`src/rtl/mlp_layer_sequencer_if.sv`:
```
`default_nettype none
// ============================================================================
// Module      : mlp_layer_sequencer_if
// Description : Handshake, operand-fetch address and MAC-control bundle
//               between the MLP layer sequencer (master) and the
//               RAM / MAC / activation datapath (slave).
// Revision    : 1.0 - initial release
// ============================================================================
interface mlp_layer_sequencer_if #(
    parameter int LAYER_W = 2,
    parameter int IDX_W   = 9,
    parameter int WADDR_W = 16
) ();

    // Run control
    logic                       start;
    logic                       stall;
    logic                       busy;
    logic                       done;

    // Operand fetch side (issue cycle)
    logic [LAYER_W-1:0]         layer_idx;
    logic [LAYER_W+IDX_W-1:0]   in_neuron_addr;
    logic [WADDR_W-1:0]         weight_addr;

    // MAC / write-back side (delayed by the fetch + multiply latency)
    logic                       mac_en;
    logic                       mac_clear;
    logic                       write_neuron;
    logic [LAYER_W+IDX_W-1:0]   out_neuron_addr;
    logic                       relu_en;

    // Sequencer side
    modport master (
        input  start,
        input  stall,
        output busy,
        output done,
        output layer_idx,
        output in_neuron_addr,
        output weight_addr,
        output mac_en,
        output mac_clear,
        output write_neuron,
        output out_neuron_addr,
        output relu_en
    );

    // Datapath / controller side
    modport slave (
        output start,
        output stall,
        input  busy,
        input  done,
        input  layer_idx,
        input  in_neuron_addr,
        input  weight_addr,
        input  mac_en,
        input  mac_clear,
        input  write_neuron,
        input  out_neuron_addr,
        input  relu_en
    );

endinterface
`default_nettype wire

```
`src/rtl/mlp_layer_sequencer.sv`:
```
`default_nettype none
// ============================================================================
// Module      : mlp_layer_sequencer
// Description : Parametrised address/control sequencer for a layer-serial
//               MLP datapath. Walks layers, output neurons and input weights,
//               issuing one MAC operand fetch per cycle, and produces
//               latency-matched MAC/write-back controls.
// Revision    : 1.0 - initial release
// ============================================================================
module mlp_layer_sequencer #(
    parameter int                       NUM_LAYERS  = 4,
    parameter logic [16*NUM_LAYERS-1:0] LAYER_SIZES = {16'd10, 16'd16, 16'd30, 16'd432},
    parameter int                       IDX_W       = 9,
    parameter int                       LAYER_W     = 2,
    parameter int                       WADDR_W     = 16,
    parameter int                       PIPE_LAT    = 2
) (
    input  wire logic               clk,
    input  wire logic               reset_n,
    mlp_layer_sequencer_if.master   ctrl
);

    // ------------------------------------------------------------------------
    // Elaboration-time configuration checks
    // ------------------------------------------------------------------------
    function automatic longint total_weights();
        longint t;
        t = 0;
        for (int i = 0; i < NUM_LAYERS - 1; i++) begin
            t += longint'(LAYER_SIZES[i*16 +: 16]) * longint'(LAYER_SIZES[(i+1)*16 +: 16]);
        end
        return t;
    endfunction

    localparam longint TOTAL_WEIGHTS = total_weights();
    localparam int     NSLOT         = 2 ** LAYER_W;
    localparam int     DRAIN_W       = $clog2(PIPE_LAT + 2);
    localparam int     ADDR_W        = LAYER_W + IDX_W;

    generate
        if (NUM_LAYERS < 2 || PIPE_LAT < 1 || NSLOT < NUM_LAYERS || IDX_W > 16 ||
            TOTAL_WEIGHTS > (longint'(1) << WADDR_W)) begin : g_bad_cfg
            $fatal(1, "mlp_layer_sequencer: illegal parameter combination");
        end
    endgenerate

    // ------------------------------------------------------------------------
    // Layer size lookup, indexed by layer number (unused slots read as 0)
    // ------------------------------------------------------------------------
    logic [IDX_W-1:0] size_tbl [NSLOT];

    genvar gi;
    generate
        for (gi = 0; gi < NSLOT; gi++) begin : g_size
            if (gi < NUM_LAYERS) begin : g_used
                assign size_tbl[gi] = LAYER_SIZES[gi*16 +: IDX_W];
            end else begin : g_unused
                assign size_tbl[gi] = '0;
            end
        end
    endgenerate

    // ------------------------------------------------------------------------
    // State, counters and issue-tag pipeline
    // ------------------------------------------------------------------------
    typedef enum logic [1:0] {
        S_IDLE  = 2'd0,
        S_RUN   = 2'd1,
        S_DRAIN = 2'd2,
        S_DONE  = 2'd3
    } state_t;

    // One entry per cycle travelling alongside the RAM read + multiply.
    typedef struct packed {
        logic              valid;
        logic              first;
        logic              last;
        logic              relu;
        logic [ADDR_W-1:0] dst;
    } tag_t;

    state_t               state_q,  state_d;
    logic [LAYER_W-1:0]   layer_q,  layer_d;
    logic [IDX_W-1:0]     neuron_q, neuron_d;
    logic [IDX_W-1:0]     wgt_q,    wgt_d;
    logic [WADDR_W-1:0]   waddr_q,  waddr_d;
    logic [DRAIN_W-1:0]   drain_q,  drain_d;
    tag_t                 pipe_q [PIPE_LAT];
    tag_t                 tag_d;

    logic [LAYER_W-1:0]   layer_nxt;
    logic                 last_w;
    logic                 last_n;
    logic                 final_layer;
    logic                 issue;

    assign layer_nxt   = layer_q + LAYER_W'(1);
    assign last_w      = (wgt_q == size_tbl[layer_q] - IDX_W'(1));
    assign last_n      = (neuron_q == size_tbl[layer_nxt] - IDX_W'(1));
    assign final_layer = (layer_nxt == LAYER_W'(NUM_LAYERS - 1));

    // State and counter registers
    always_ff @(posedge clk or negedge reset_n) begin
        if (!reset_n) begin
            state_q  <= S_IDLE;
            layer_q  <= '0;
            neuron_q <= '0;
            wgt_q    <= '0;
            waddr_q  <= '0;
            drain_q  <= '0;
        end else begin
            state_q  <= state_d;
            layer_q  <= layer_d;
            neuron_q <= neuron_d;
            wgt_q    <= wgt_d;
            waddr_q  <= waddr_d;
            drain_q  <= drain_d;
        end
    end

    // Next-state logic: walk weight -> neuron -> layer, barrier between layers.
    // On the final issue of a layer the weight/neuron counters are left alone
    // so the fetch address holds the last issued value through the drain.
    always_comb begin
        state_d  = state_q;
        layer_d  = layer_q;
        neuron_d = neuron_q;
        wgt_d    = wgt_q;
        waddr_d  = waddr_q;
        drain_d  = drain_q;
        issue    = 1'b0;

        case (state_q)
            S_IDLE, S_DONE: begin
                if (ctrl.start) begin
                    state_d  = S_RUN;
                    layer_d  = '0;
                    neuron_d = '0;
                    wgt_d    = '0;
                    waddr_d  = '0;
                end
            end

            S_RUN: begin
                if (!ctrl.stall) begin
                    issue   = 1'b1;
                    waddr_d = waddr_q + WADDR_W'(1);
                    if (last_w) begin
                        if (last_n) begin
                            state_d = S_DRAIN;
                            drain_d = '0;
                        end else begin
                            wgt_d    = '0;
                            neuron_d = neuron_q + IDX_W'(1);
                        end
                    end else begin
                        wgt_d = wgt_q + IDX_W'(1);
                    end
                end
            end

            S_DRAIN: begin
                // PIPE_LAT+1 cycles so the layer's last write lands before
                // the next layer starts reading those neurons.
                if (drain_q == DRAIN_W'(PIPE_LAT)) begin
                    if (final_layer) begin
                        state_d = S_DONE;
                    end else begin
                        state_d  = S_RUN;
                        layer_d  = layer_nxt;
                        neuron_d = '0;
                        wgt_d    = '0;
                    end
                end else begin
                    drain_d = drain_q + DRAIN_W'(1);
                end
            end

            default: begin
                state_d = S_IDLE;
            end
        endcase
    end

    // Tag for this cycle: a real operand on issue, otherwise an all-zero bubble
    always_comb begin
        tag_d = '0;
        if (issue) begin
            tag_d.valid = 1'b1;
            tag_d.first = (wgt_q == '0);
            tag_d.last  = last_w;
            tag_d.relu  = !final_layer;
            tag_d.dst   = {layer_nxt, neuron_q};
        end
    end

    // Latency-matching shift register; advances every cycle, stalled or not
    always_ff @(posedge clk or negedge reset_n) begin
        if (!reset_n) begin
            for (int i = 0; i < PIPE_LAT; i++) begin
                pipe_q[i] <= '0;
            end
        end else begin
            pipe_q[0] <= tag_d;
            for (int i = 1; i < PIPE_LAT; i++) begin
                pipe_q[i] <= pipe_q[i-1];
            end
        end
    end

    // ------------------------------------------------------------------------
    // Outputs: all derived from registers so reset clears them immediately
    // ------------------------------------------------------------------------
    assign ctrl.busy            = (state_q == S_RUN) || (state_q == S_DRAIN);
    assign ctrl.done            = (state_q == S_DONE);
    assign ctrl.layer_idx       = layer_q;
    assign ctrl.in_neuron_addr  = {layer_q, wgt_q};
    assign ctrl.weight_addr     = waddr_q;
    assign ctrl.mac_en          = pipe_q[PIPE_LAT-1].valid;
    assign ctrl.mac_clear       = pipe_q[PIPE_LAT-1].valid & pipe_q[PIPE_LAT-1].first;
    assign ctrl.write_neuron    = pipe_q[PIPE_LAT-1].valid & pipe_q[PIPE_LAT-1].last;
    assign ctrl.out_neuron_addr = pipe_q[PIPE_LAT-1].dst;
    assign ctrl.relu_en         = pipe_q[PIPE_LAT-1].relu;

endmodule
`default_nettype wire

```
`src/flat_wrapper.sv`:
```
// flat-port wrapper written by rule: the top's interface ports become plain ports
module mlp_layer_sequencer_flat 
#(
    parameter int                       NUM_LAYERS  = 4,
    parameter logic [16*NUM_LAYERS-1:0] LAYER_SIZES = {16'd10, 16'd16, 16'd30, 16'd432},
    parameter int                       IDX_W       = 9,
    parameter int                       LAYER_W     = 2,
    parameter int                       WADDR_W     = 16,
    parameter int                       PIPE_LAT    = 2
)
  (clk, reset_n, ctrl_start, ctrl_stall, ctrl_busy, ctrl_done, ctrl_layer_idx, ctrl_in_neuron_addr, ctrl_weight_addr, ctrl_mac_en, ctrl_mac_clear, ctrl_write_neuron, ctrl_out_neuron_addr, ctrl_relu_en);
  mlp_layer_sequencer_if #(.LAYER_W(LAYER_W), .IDX_W(IDX_W), .WADDR_W(WADDR_W)) ctrl_i ();
  input  wire logic clk;
  input  wire logic reset_n;
  input wire logic [$bits(ctrl_i.start)-1:0] ctrl_start;
  input wire logic [$bits(ctrl_i.stall)-1:0] ctrl_stall;
  output wire logic [$bits(ctrl_i.busy)-1:0] ctrl_busy;
  output wire logic [$bits(ctrl_i.done)-1:0] ctrl_done;
  output wire logic [$bits(ctrl_i.layer_idx)-1:0] ctrl_layer_idx;
  output wire logic [$bits(ctrl_i.in_neuron_addr)-1:0] ctrl_in_neuron_addr;
  output wire logic [$bits(ctrl_i.weight_addr)-1:0] ctrl_weight_addr;
  output wire logic [$bits(ctrl_i.mac_en)-1:0] ctrl_mac_en;
  output wire logic [$bits(ctrl_i.mac_clear)-1:0] ctrl_mac_clear;
  output wire logic [$bits(ctrl_i.write_neuron)-1:0] ctrl_write_neuron;
  output wire logic [$bits(ctrl_i.out_neuron_addr)-1:0] ctrl_out_neuron_addr;
  output wire logic [$bits(ctrl_i.relu_en)-1:0] ctrl_relu_en;
  assign ctrl_i.start = ctrl_start;
  assign ctrl_i.stall = ctrl_stall;
  assign ctrl_busy = ctrl_i.busy;
  assign ctrl_done = ctrl_i.done;
  assign ctrl_layer_idx = ctrl_i.layer_idx;
  assign ctrl_in_neuron_addr = ctrl_i.in_neuron_addr;
  assign ctrl_weight_addr = ctrl_i.weight_addr;
  assign ctrl_mac_en = ctrl_i.mac_en;
  assign ctrl_mac_clear = ctrl_i.mac_clear;
  assign ctrl_write_neuron = ctrl_i.write_neuron;
  assign ctrl_out_neuron_addr = ctrl_i.out_neuron_addr;
  assign ctrl_relu_en = ctrl_i.relu_en;
  mlp_layer_sequencer #(.NUM_LAYERS(NUM_LAYERS), .LAYER_SIZES(LAYER_SIZES), .IDX_W(IDX_W), .LAYER_W(LAYER_W), .WADDR_W(WADDR_W), .PIPE_LAT(PIPE_LAT)) u_core (.clk(clk), .reset_n(reset_n), .ctrl(ctrl_i));
endmodule
```
`config.mk`:
```
export PLATFORM = ihp-sg13g2
export DESIGN_NAME = mlp_layer_sequencer_flat
export DESIGN_NICKNAME = d
export VERILOG_FILES = /design/src/rtl/mlp_layer_sequencer_if.sv /design/src/rtl/mlp_layer_sequencer.sv /design/src/flat_wrapper.sv
export SDC_FILE = /design/constraint.sdc
export NUM_CORES = 1
export LEC_CHECK = 0
export BUFFER_PORTS_ARGS = -buffer_cell sg13g2_buf_2
export CAP_MARGIN = 15
export CORE_MARGIN = 24
export CORE_UTILIZATION = 57
export CTS_CLUSTER_SIZE = 6
export DETAILED_ROUTE_END_ITERATION = 8
export HOLD_SLACK_MARGIN = 0.15
export PLACE_DENSITY_LB_ADDON = 0.15
export RECOVER_POWER = 100
export SYNTH_ARGS = -nofsm -noshare
export SYNTH_HDL_FRONTEND = slang
export SYNTH_SLANG_ARGS = --single-unit
```
`constraint.sdc`:
```
create_clock -name clk -period 1.5 [get_ports clk]
set_clock_uncertainty 0.05 [all_clocks]
set_input_delay 0.3 -clock clk [delete_from_list [all_inputs] [get_ports clk]]
set_output_delay 0.3 -clock clk [all_outputs]
set_load 0.01 [all_outputs]
```
==> results.md, run 1 <==
* Status: finished, violations left
* Failing checks: fanout limit
* Clock sink total at 70
* NetSw at 1.06 mW
* Area contributors post-synth: dfrbpq_1, nor2_1, o21ai_1
* Clock network power share at 26.7%
* Top-area cell type share of the netlist area at 55.4%
* DR vias at 3074
* First-pass GRT wire length at 19.9 mm
* Root Buffer: buf_4
* Diodes inserted at 0
* Worst skew pair latency at 0.33 ns
* Max FO, Critical Path at 7
* Die area at 23200 µm²
* Fill count at 462
* Residual DRC count at 0
* Register area share after synthesis at 55.4%
* Clk slew on worst S/H paths at 0.04 ns
* Total grt overflow at 0
* Detailed placement HPWL at 9.05 mm
* Initial DRC count at 318
* Worst EP arrival at 1.59 ns
* Final GP Congestion at 0.499
* Num CTS Buffers at 17
* Metal2 wire length at 6.49 mm
* Starting Density at 60.5%
* Storage element area at 3440 µm²
* Worst setup EP type: register
* Fin crit period at 1.44 ns
* Standby leakage power at 209 nW
* Largest net degree at the start of global routing at 17
* Type of origin of the critical path: register
* Slowest cell on the critical path: and4_2
* Synth area leader: dfrbpq_1
* Metal4 routed WL at 591 µm
* Placed Cells at 446
* RSZ-0062 raised after global routing: yes
* Comb power frac at 14.4%
* Multi-input gate area at 2470 µm²
* Share of cells above drive strength 1 at 16.6%
* CP top delay family: simple AND/OR/NAND/NOR gates
* Synthesized area at 6190 µm²
* CTS tree: done
* Final number of max-transition violations at 0
* Slowest stage delay, CP at 0.25 ns
* WP data required at 1.65 ns
* Die height at 152 µm
* Synth top cells by count: dfrbpq_1, nor2_1, o21ai_1
* CTS Buffer Depth at 2
* Top-count cell post-synth: dfrbpq_1
* Row count at 26
* Via/cell ratio at 6.24
* HP Class: reg2reg
* Non-Filler Instances at 493
* IO buf count at 49
* Switching Share at 21.1%
* Tapcells at 0
* Warnings from Yosys at 1
* Net Count, Synth at 358
* Worst path bufs/invs at 1
* Antenna Violating Nets Remaining at 0
* Worst Tran Pin Value at 0.251 ns
* Cell Chain, Critical Path: or2_1 -> or4_1 -> a22oi_1 -> and4_2 -> buf_8 -> a221oi_1 -> o21ai_1
* Metal3 routed WL at 5.43 mm
* Layout area overhead at 24.0%
* Period Utilization, post-route at 96.3%
* Seq cells post-synth at 70
* Final wirelength at 12.5 mm
* Gr usage total at 7.44%
* Initial antenna violation count at 0
* Pint at 3.96 mW
* TritonRoute pass-1 iters at 4
* Core Box Area at 10200 µm²
* Cell count after synthesis at 354
* Final setup vio count at 0
* Average instance area after synthesis at 17.5 µm²
* Max-fanout violation count at 1
* Vias in the first global route at 3098
* VDD IR max at 14500 µV
* Final hold violation count at 0
* Post-Route Utilization at 75.0%
* Rel. slew slack at 90.0%
* PD cells at 654 nW/µm²
* Setup CP Type: reg2reg
* Nets at 489
* WL/cell at 25.4 µm
* Max frequency at 692 MHz
* Sequential Power Share at 58.9%
* Maxcap violations at 0
* Yosys cell types at 32
* Depth of the CTS H-tree at 4
* Die width at 152 µm
* Top Ports at 50
* Top FF cell, synth: dfrbpq_1
[kinds of logic after synthesis]
group           Yosys count  share of synthesized area (%)
compound gates           63                           10.8
xor+xnor                 10                           2.34
buf+inv                  43                           5.18
flops                    70                           55.4
mux                       7                           2.05
simple gates            161                           24.3
[flip-flops by register name, indices dropped and copies added, names as in the netlist]
signal	cells
u_core.ctrl.layer_idx	2
u_core.ctrl.mac_en	1
u_core.ctrl.out_neuron_addr	11
u_core.ctrl.relu_en	1
u_core.ctrl.weight_addr	16
u_core.drain_q	2
u_core.neuron_q	9
u_core.pipe_q	17
u_core.state_q	2
u_core.wgt_q	9
[layer usage]
metal | track usage, % | vias to the layer above | share of wire [%]
Metal5 | 0 | - | 0
Metal1 | - | 1568 | -
Metal3 | 11.3 | 108 | 43
Metal4 | 0.135 | 0 | 4.7
Metal2 | 19.3 | 1398 | 52
[worst paths after layout]
path	depth (start not counted)	from	slack [ns]	end
min in group asynchronous	2	reset_n	0.38	u_core.ctrl.weight_addr[0]
worst max-delay path	7	u_core.ctrl.layer_idx[0]	0.06	u_core.wgt_q[3]
worst max register to register	7	u_core.ctrl.layer_idx[0]	0.06	u_core.wgt_q[3]
max in group asynchronous	3	reset_n	0.73	u_core.neuron_q[3]
worst min-delay path	0	u_core.pipe_q[25]	0.15	u_core.ctrl.out_neuron_addr[10]
worst min register to register	0	u_core.pipe_q[25]	0.15	u_core.ctrl.out_neuron_addr[10]
[through the flow]
stage	instance area [µm²]	total power [mW]	worst slack (ns)	setup TNS, ns	hold slack [ns]
final	7680	5.02	0.0550	0	0.153
after global routing	7680	5.24	-0.0295	-0.124	0.166
after CTS	7600	5.04	0.00750	0	0.156
after detailed placement	6960	3.65	0.0331	0	0.134
after global placement	6960	3.63	0.0723	0	0.134
after floorplan	6190	3.32	0.119	0	0.134
[layout make-up]
type | count | area share (%)
sequential | 70 | 44.8
multi-input combinational | 241 | 32.2
timing repair buffer | 139 | 16.1
clock buffer | 17 | 5.10
inverter | 16 | 1.16
clock inverter | 10 | 0.709
[worst register-to-register path: stages, from the launching register on]
cell and delay, ns:
dfrbpq_1 0.20, or2_1 0.13, or4_1 0.22, a22oi_1 0.16
and4_2 0.25, buf_8 0.10, a221oi_1 0.09, o21ai_1 0.11
[cell usage in the layout, fill, tap and decap left out, drive strengths merged, types with 9 or more instances in the layout]
master and instances:
buf 144, dfrbpq 70, nor2 42, o21ai 31, inv 26, nand2 19
nand3 17, and2 15, nand4 15, nor2b 14, dlygate4sd3 12, xor2 9
a221oi 9, nor3 9
[power groups by stage]
| stage | clock (mW) | combinational, mW | sequential [mW] |
|---|---|---|---|
| global placement | 0 | 0.666 | 2.96 |
| finish | 1.34 | 0.722 | 2.96 |
| CTS | 1.37 | 0.719 | 2.95 |
| global route | 1.45 | 0.811 | 2.98 |
| detailed placement | 0 | 0.683 | 2.97 |
| floorplan | 0 | 0.329 | 2.99 |
[timing repair]
item,4_1_cts,5_1_grt
hold endpoints to repair,12,0
gates resized for setup,0,22
hold buffers,12,0
setup buffers,0,8
setup endpoints to repair,0,29
No activity file was read; power rests on OpenSTA's default activity.
==> run 2, diff against run 1 <==
--- a/config.mk
+++ b/config.mk
@@ -14,6 +14,7 @@
 export HOLD_SLACK_MARGIN = 0.15
 export PLACE_DENSITY_LB_ADDON = 0.15
 export RECOVER_POWER = 100
+export REMOVE_ABC_BUFFERS = 1
 export SYNTH_ARGS = -nofsm -noshare
 export SYNTH_HDL_FRONTEND = slang
 export SYNTH_SLANG_ARGS = --single-unit
==> run 2 against run 1 <==
Effect of this change:
- the run still ends with fanout limit unresolved
- via count shrank 3.6%
- die area is the same
- cell count shrank 0.81%
- design area shrank 1.3%
- worst setup slack lost 0.0014 ns
- sequential cell count is the same
- total power shrank 1.0%
- first-iteration DRC count shrank 32%
- routed wire length shrank 7.0%
- hold slack lost 0.0051 ns
- critical path type unchanged
- largest cell class unchanged
- largest power group unchanged
==> results.md, run 2 (synthesis results as in run 1) <==
* Clock sink total at 70
* Reg-to-Reg End: u_core.neuron_q[8]
* Nets at 485
* Initial DRC count at 217
* Comb power frac at 14.3%
* Place WS at 0.0210 ns
* Worst skew pair latency at 0.34 ns
* Fin crit period at 1.45 ns
* Setup CP Type: reg2reg
* Clock network power share at 26.8%
* Placed Cells at 443
* Register with the most flip-flops: u_core.pipe_q
* CTS Buffer Depth at 2
* Rel. slew slack at 89.2%
* Worst EP arrival at 1.61 ns
* Final number of max-transition violations at 0
* Hold Crit Start: u_core.pipe_q[20]
* Max frequency at 691 MHz
* Metal3 routed WL at 4.77 mm
* Failing checks: fanout limit
* Share of cells above drive strength 1 at 10.8%
* Vias in the first global route at 2896
* WP data required at 1.67 ns
* Most common cell after layout, fill and taps aside: buf_1
* Final hold slack at 0.148 ns
* Sequential Power Share at 59.0%
* Final wirelength at 11.6 mm
* Die area at 23200 µm²
* Residual DRC count at 0
* CTS tree: done
* Diodes inserted at 0
* Maxcap violations at 0
* Final GP Congestion at 0.502
* Most frequent cells in the layout: buf_1, dfrbpq_1, nor2_1, o21ai_1, inv_1
* Root Buffer: buf_4
* WL/cell at 23.8 µm
* Max reg flops at 17
* Standby leakage power at 215 nW
* Largest net degree at the start of global routing at 17
* Clk slew on worst S/H paths at 0.03 ns
* DR vias at 2963
* Design Area, Final at 7580 µm²
* HP Class: reg2reg
* Non-Filler Instances at 489
* Switching Share at 20.6%
* Final hold violation count at 0
* Reg-to-reg critical path startpoint: u_core.neuron_q[2]
* Pint at 3.95 mW
* Worst Tran Pin Value at 0.270 ns
* Detailed placement HPWL at 8.78 mm
* Worst setup EP type: register
* Final setup vio count at 0
* Register-to-register setup slack at 0.05 ns
* Multi-input gate area at 2460 µm²
* Initial antenna violation count at 0
* Fill count at 455
* Num CTS Buffers at 17
* Die width at 152 µm
* Hold path depth at 0
* Setup slack after layout at 0.0536 ns
* Row count at 26
* Metal4 routed WL at 601 µm
* TritonRoute pass-1 iters at 4
* Period Utilization, post-route at 96.4%
* Die height at 152 µm
* Type of origin of the critical path: register
* Via/cell ratio at 6.06
* Worst Hold Endpoint: u_core.ctrl.out_neuron_addr[5]
* Placed cell area at 6950 µm²
* Depth of the CTS H-tree at 4
* Status: finished, violations left
* IO buf count at 49
* Gr usage total at 6.89%
* Total grt overflow at 0
* R2R cell count at 8
* Max FO, Critical Path at 4
* Storage element area at 3440 µm²
* Antenna Violating Nets Remaining at 0
* Tapcells at 0
* PD cells at 656 nW/µm²
* Core Box Area at 10200 µm²
* Metal2 wire length at 6.25 mm
* Top Ports at 50
* Layout area overhead at 22.4%
* NetSw at 1.02 mW
* First-pass GRT wire length at 18.3 mm
* VDD IR max at 9180 µV
* Max-fanout violation count at 1
* Starting Density at 60.5%
* Total power at 4.97 mW
==> run 2: area by class of cell <==
cell class	count	share of cell area, %
clock buffer	17	5.17
sequential	70	45.4
inverter	16	1.17
multi-input combinational	241	32.4
timing repair buffer	135	15.1
clock inverter	10	0.718
==> run 2: power by group through the flow <==
| stage | Sequential, mW | Clock [mW] | Combinational (mW) |
|---|---|---|---|
| final | 2.93 | 1.33 | 0.709 |
| after global routing | 2.95 | 1.43 | 0.797 |
| after CTS | 2.92 | 1.35 | 0.728 |
| after detailed placement | 2.95 | 0 | 0.707 |
| after global placement | 2.94 | 0 | 0.696 |
| after floorplan | 3.00 | 0 | 0.292 |
==> run 2: critical path, stage by stage, from the launching register on <==
cell and delay (ns):
dfrbpq_2 0.20, nand4_1 0.14, buf_1 0.10, buf_1 0.07
or2_1 0.12, nor4_2 0.21, and4_1 0.22, o21ai_1 0.07
mux2_1 0.14
==> run 2: timing repair <==
action,in CTS,in global routing
resized for setup,1,13
hold endpoints to repair,9,2
endpoints found under the setup margin,1,20
hold buffers,9,2
setup buffers,0,8
pin swaps,0,13
==> run 2: how the worst max path moves through the flow <==
stage | startpoint | endpoint | slack [ns]
after detailed placement | ctrl_start | u_core.ctrl.weight_addr[11] | 0.02
final | u_core.neuron_q[2] | u_core.neuron_q[8] | 0.05
after global placement | ctrl_start | u_core.neuron_q[8] | 0.08
after global routing | u_core.neuron_q[2] | u_core.neuron_q[3] | -0.03
after floorplan | u_core.ctrl.layer_idx[1] | u_core.neuron_q[1] | -0.03
after CTS | u_core.state_q[0] | ctrl_busy | 0.04
==> run 2: metrics by stage <==
stage / util (%) / setup TNS, ns
floorplan: - / -0.186
global placement: 67.8 / 0
detailed placement: 67.8 / 0
CTS: 73.7 / 0
global route: 74.1 / -0.162
finish: 74.1 / 0
==> run 2: per-layer routing <==
metal	share of wire, %	GRT usage, %
Metal2	54	18.0
Metal3	41	10.3
Metal4	5.2	0.0774
Metal5	0.19	0
==> run 3, diff against run 2 <==
--- a/config.mk
+++ b/config.mk
@@ -13,7 +13,7 @@
 export DETAILED_ROUTE_END_ITERATION = 8
 export HOLD_SLACK_MARGIN = 0.15
 export PLACE_DENSITY_LB_ADDON = 0.15
-export RECOVER_POWER = 100
+export RECOVER_POWER = 25
 export REMOVE_ABC_BUFFERS = 1
 export SYNTH_ARGS = -nofsm -noshare
 export SYNTH_HDL_FRONTEND = slang
==> run 3 against run 2 <==
Effect of this change:
- the run still ends with fanout limit unresolved
- total power rose by 0.62%
- via count rose by 0.84%
- worst setup slack got worse by 0.0097 ns
- sequential share of layout area fell by 0.45 points
- combinational power rose by 4.4%
- cell count did not move
- maximum frequency fell by 0.67%
- design area rose by 1.0%
==> results.md, run 3 (synthesis results as in run 1) <==
* Period Utilization, post-route at 97.1%
* Initial antenna violation count at 0
* Max frequency at 687 MHz
* Placed Cells at 443
* Register with the most flip-flops: u_core.pipe_q
* WP data required at 1.67 ns
* Gr usage total at 6.89%
* Share of cells above drive strength 1 at 19.4%
* DR vias at 2988
* Slowest cell on the critical path: or4_1
* VDD IR max at 9190 µV
* Pint at 3.98 mW
* Largest net degree at the start of global routing at 17
* Tapcells at 0
* Final GP Congestion at 0.502
* Metal4 routed WL at 540 µm
* Worst Hold Endpoint: u_core.ctrl.out_neuron_addr[5]
* Failing checks: fanout limit
* Row count at 26
* Fill count at 437
* Type of origin of the critical path: register
* Reg-to-Reg End: u_core.neuron_q[3]
* CP top delay family: compound AO/OA/AOI/OAI gates
* Final number of max-transition violations at 0
* Top Ports at 50
* Maxcap violations at 0
* Max reg flops at 17
* Worst Tran Pin Value at 0.270 ns
* Layout area overhead at 23.7%
* Nets at 485
* Max-fanout violation count at 1
* Rel. slew slack at 89.2%
* Initial DRC count at 248
* Total grt overflow at 0
* Clock network power share at 26.6%
* Most frequent cells in the layout: buf_1, dfrbpq_1, buf_2, nor2_1, o21ai_1
* Via/cell ratio at 6.11
* NetSw at 1.02 mW
* Hold Crit Start: u_core.pipe_q[20]
* Standby leakage power at 216 nW
* Num CTS Buffers at 17
* Die width at 152 µm
* Antenna Violating Nets Remaining at 0
* TritonRoute pass-1 iters at 4
* Post-Route Utilization at 74.8%
* PD cells at 653 nW/µm²
* Fin crit period at 1.46 ns
* Metal3 routed WL at 4.80 mm
* Clock sink total at 70
* Residual DRC count at 0
* Starting Density at 60.5%
* Clk slew on worst S/H paths at 0.03 ns
* Vias in the first global route at 2896
* R2R cell count at 7
* HP Class: reg2reg
* Worst EP arrival at 1.62 ns
* Switching Share at 20.5%
* CTS tree: done
* Final wirelength at 11.7 mm
* Die area at 23200 µm²
* Worst setup EP type: register
* IO buf count at 49
* Status: finished, violations left
* Slowest stage delay, CP at 0.23 ns
* Comb power frac at 14.8%
* Core Box Area at 10200 µm²
* Reg-to-reg critical path startpoint: u_core.neuron_q[2]
* Die height at 152 µm
* Detailed placement HPWL at 8.78 mm
* Worst path bufs/invs at 1
* First-pass GRT wire length at 18.3 mm
* Metal2 wire length at 6.37 mm
* Hold path depth at 0
* Depth of the CTS H-tree at 4
* Max FO, Critical Path at 4
* Worst path most repeated cell: o21ai_1
* Root Buffer: buf_4
* WL/cell at 24.0 µm
* Final hold violation count at 0
* CTS Buffer Depth at 2
* Worst skew pair latency at 0.34 ns
* Final setup vio count at 0
* Diodes inserted at 0
* Non-Filler Instances at 489
* Setup CP Type: reg2reg
* Sequential Power Share at 58.6%
* Register-to-register setup slack at 0.04 ns
* Cell Chain, Critical Path: nand4_1 -> or4_1 -> o21ai_1 -> a221oi_1 -> buf_2 -> o21ai_1 -> mux2_1
* Total power at 5.00 mW
[run 3: repair_timing]
item | in CTS | in global routing
pin swaps | 0 | 13
gates cloned | 0 | 0
setup buffers | 0 | 8
endpoints found under the hold margin | 9 | 2
gates resized for setup | 1 | 13
hold buffers | 9 | 2
setup endpoints to repair | 1 | 20
[run 3: metrics by stage]
step / setup TNS (ns) / cell area, µm² / worst slack, ns / hold slack (ns)
5_1_grt: -0.165 / 7660 / -0.0281 / 0.158
6_report: 0 / 7660 / 0.0439 / 0.146
2_1_floorplan: -0.186 / 5960 / -0.0266 / 0.134
3_5_place_dp: 0 / 6950 / 0.0210 / 0.134
3_3_place_gp: 0 / 6950 / 0.0821 / 0.134
4_1_cts: 0 / 7540 / 0.0364 / 0.150
[run 3: how the worst max path moves through the flow]
stage	startpoint	end	slack (ns)	cells past startpoint
2_1_floorplan	u_core.ctrl.layer_idx[1]	u_core.neuron_q[1]	-0.03	6
3_3_place_gp	ctrl_start	u_core.neuron_q[8]	0.08	7
3_5_place_dp	ctrl_start	u_core.ctrl.weight_addr[11]	0.02	8
4_1_cts	u_core.state_q[0]	ctrl_busy	0.04	5
5_1_grt	u_core.neuron_q[2]	u_core.neuron_q[3]	-0.03	7
6_report	u_core.neuron_q[2]	u_core.neuron_q[3]	0.04	7
[run 3: power groups by stage]
stage	clock network [mW]	registers [mW]	logic, mW
2_1_floorplan	0	3.00	0.292
3_3_place_gp	0	2.94	0.696
3_5_place_dp	0	2.95	0.707
4_1_cts	1.35	2.92	0.728
5_1_grt	1.43	2.95	0.826
6_report	1.33	2.93	0.740
[run 3: metal layers]
metal | vias up | part of all wire (%) | global-route usage [%]
Metal1 | 1550 | - | -
Metal2 | 1322 | 54 | 18.0
Metal3 | 114 | 41 | 10.3
Metal4 | 2 | 4.6 | 0.0774
Metal5 | - | 0.017 | 0
[run 3: worst reg2reg max path: stages (launching register included)]
cell,delay [ns]
dfrbpq_2,0.20
nand4_1,0.14
or4_1,0.23
o21ai_1,0.10
a221oi_1,0.17
buf_2,0.13
o21ai_1,0.12
mux2_1,0.18
[run 3: cell type report]
cell class / count / area [µm²] / area share [%]
Clock inverter: 10 / 54.4 / 0.711
Inverter: 16 / 88.9 / 1.16
Clock buffer: 17 / 392 / 5.12
Sequential cell: 70 / 3440 / 44.9
Timing Repair Buffer: 135 / 1220 / 16.0
Multi-Input combinational cell: 241 / 2460 / 32.1
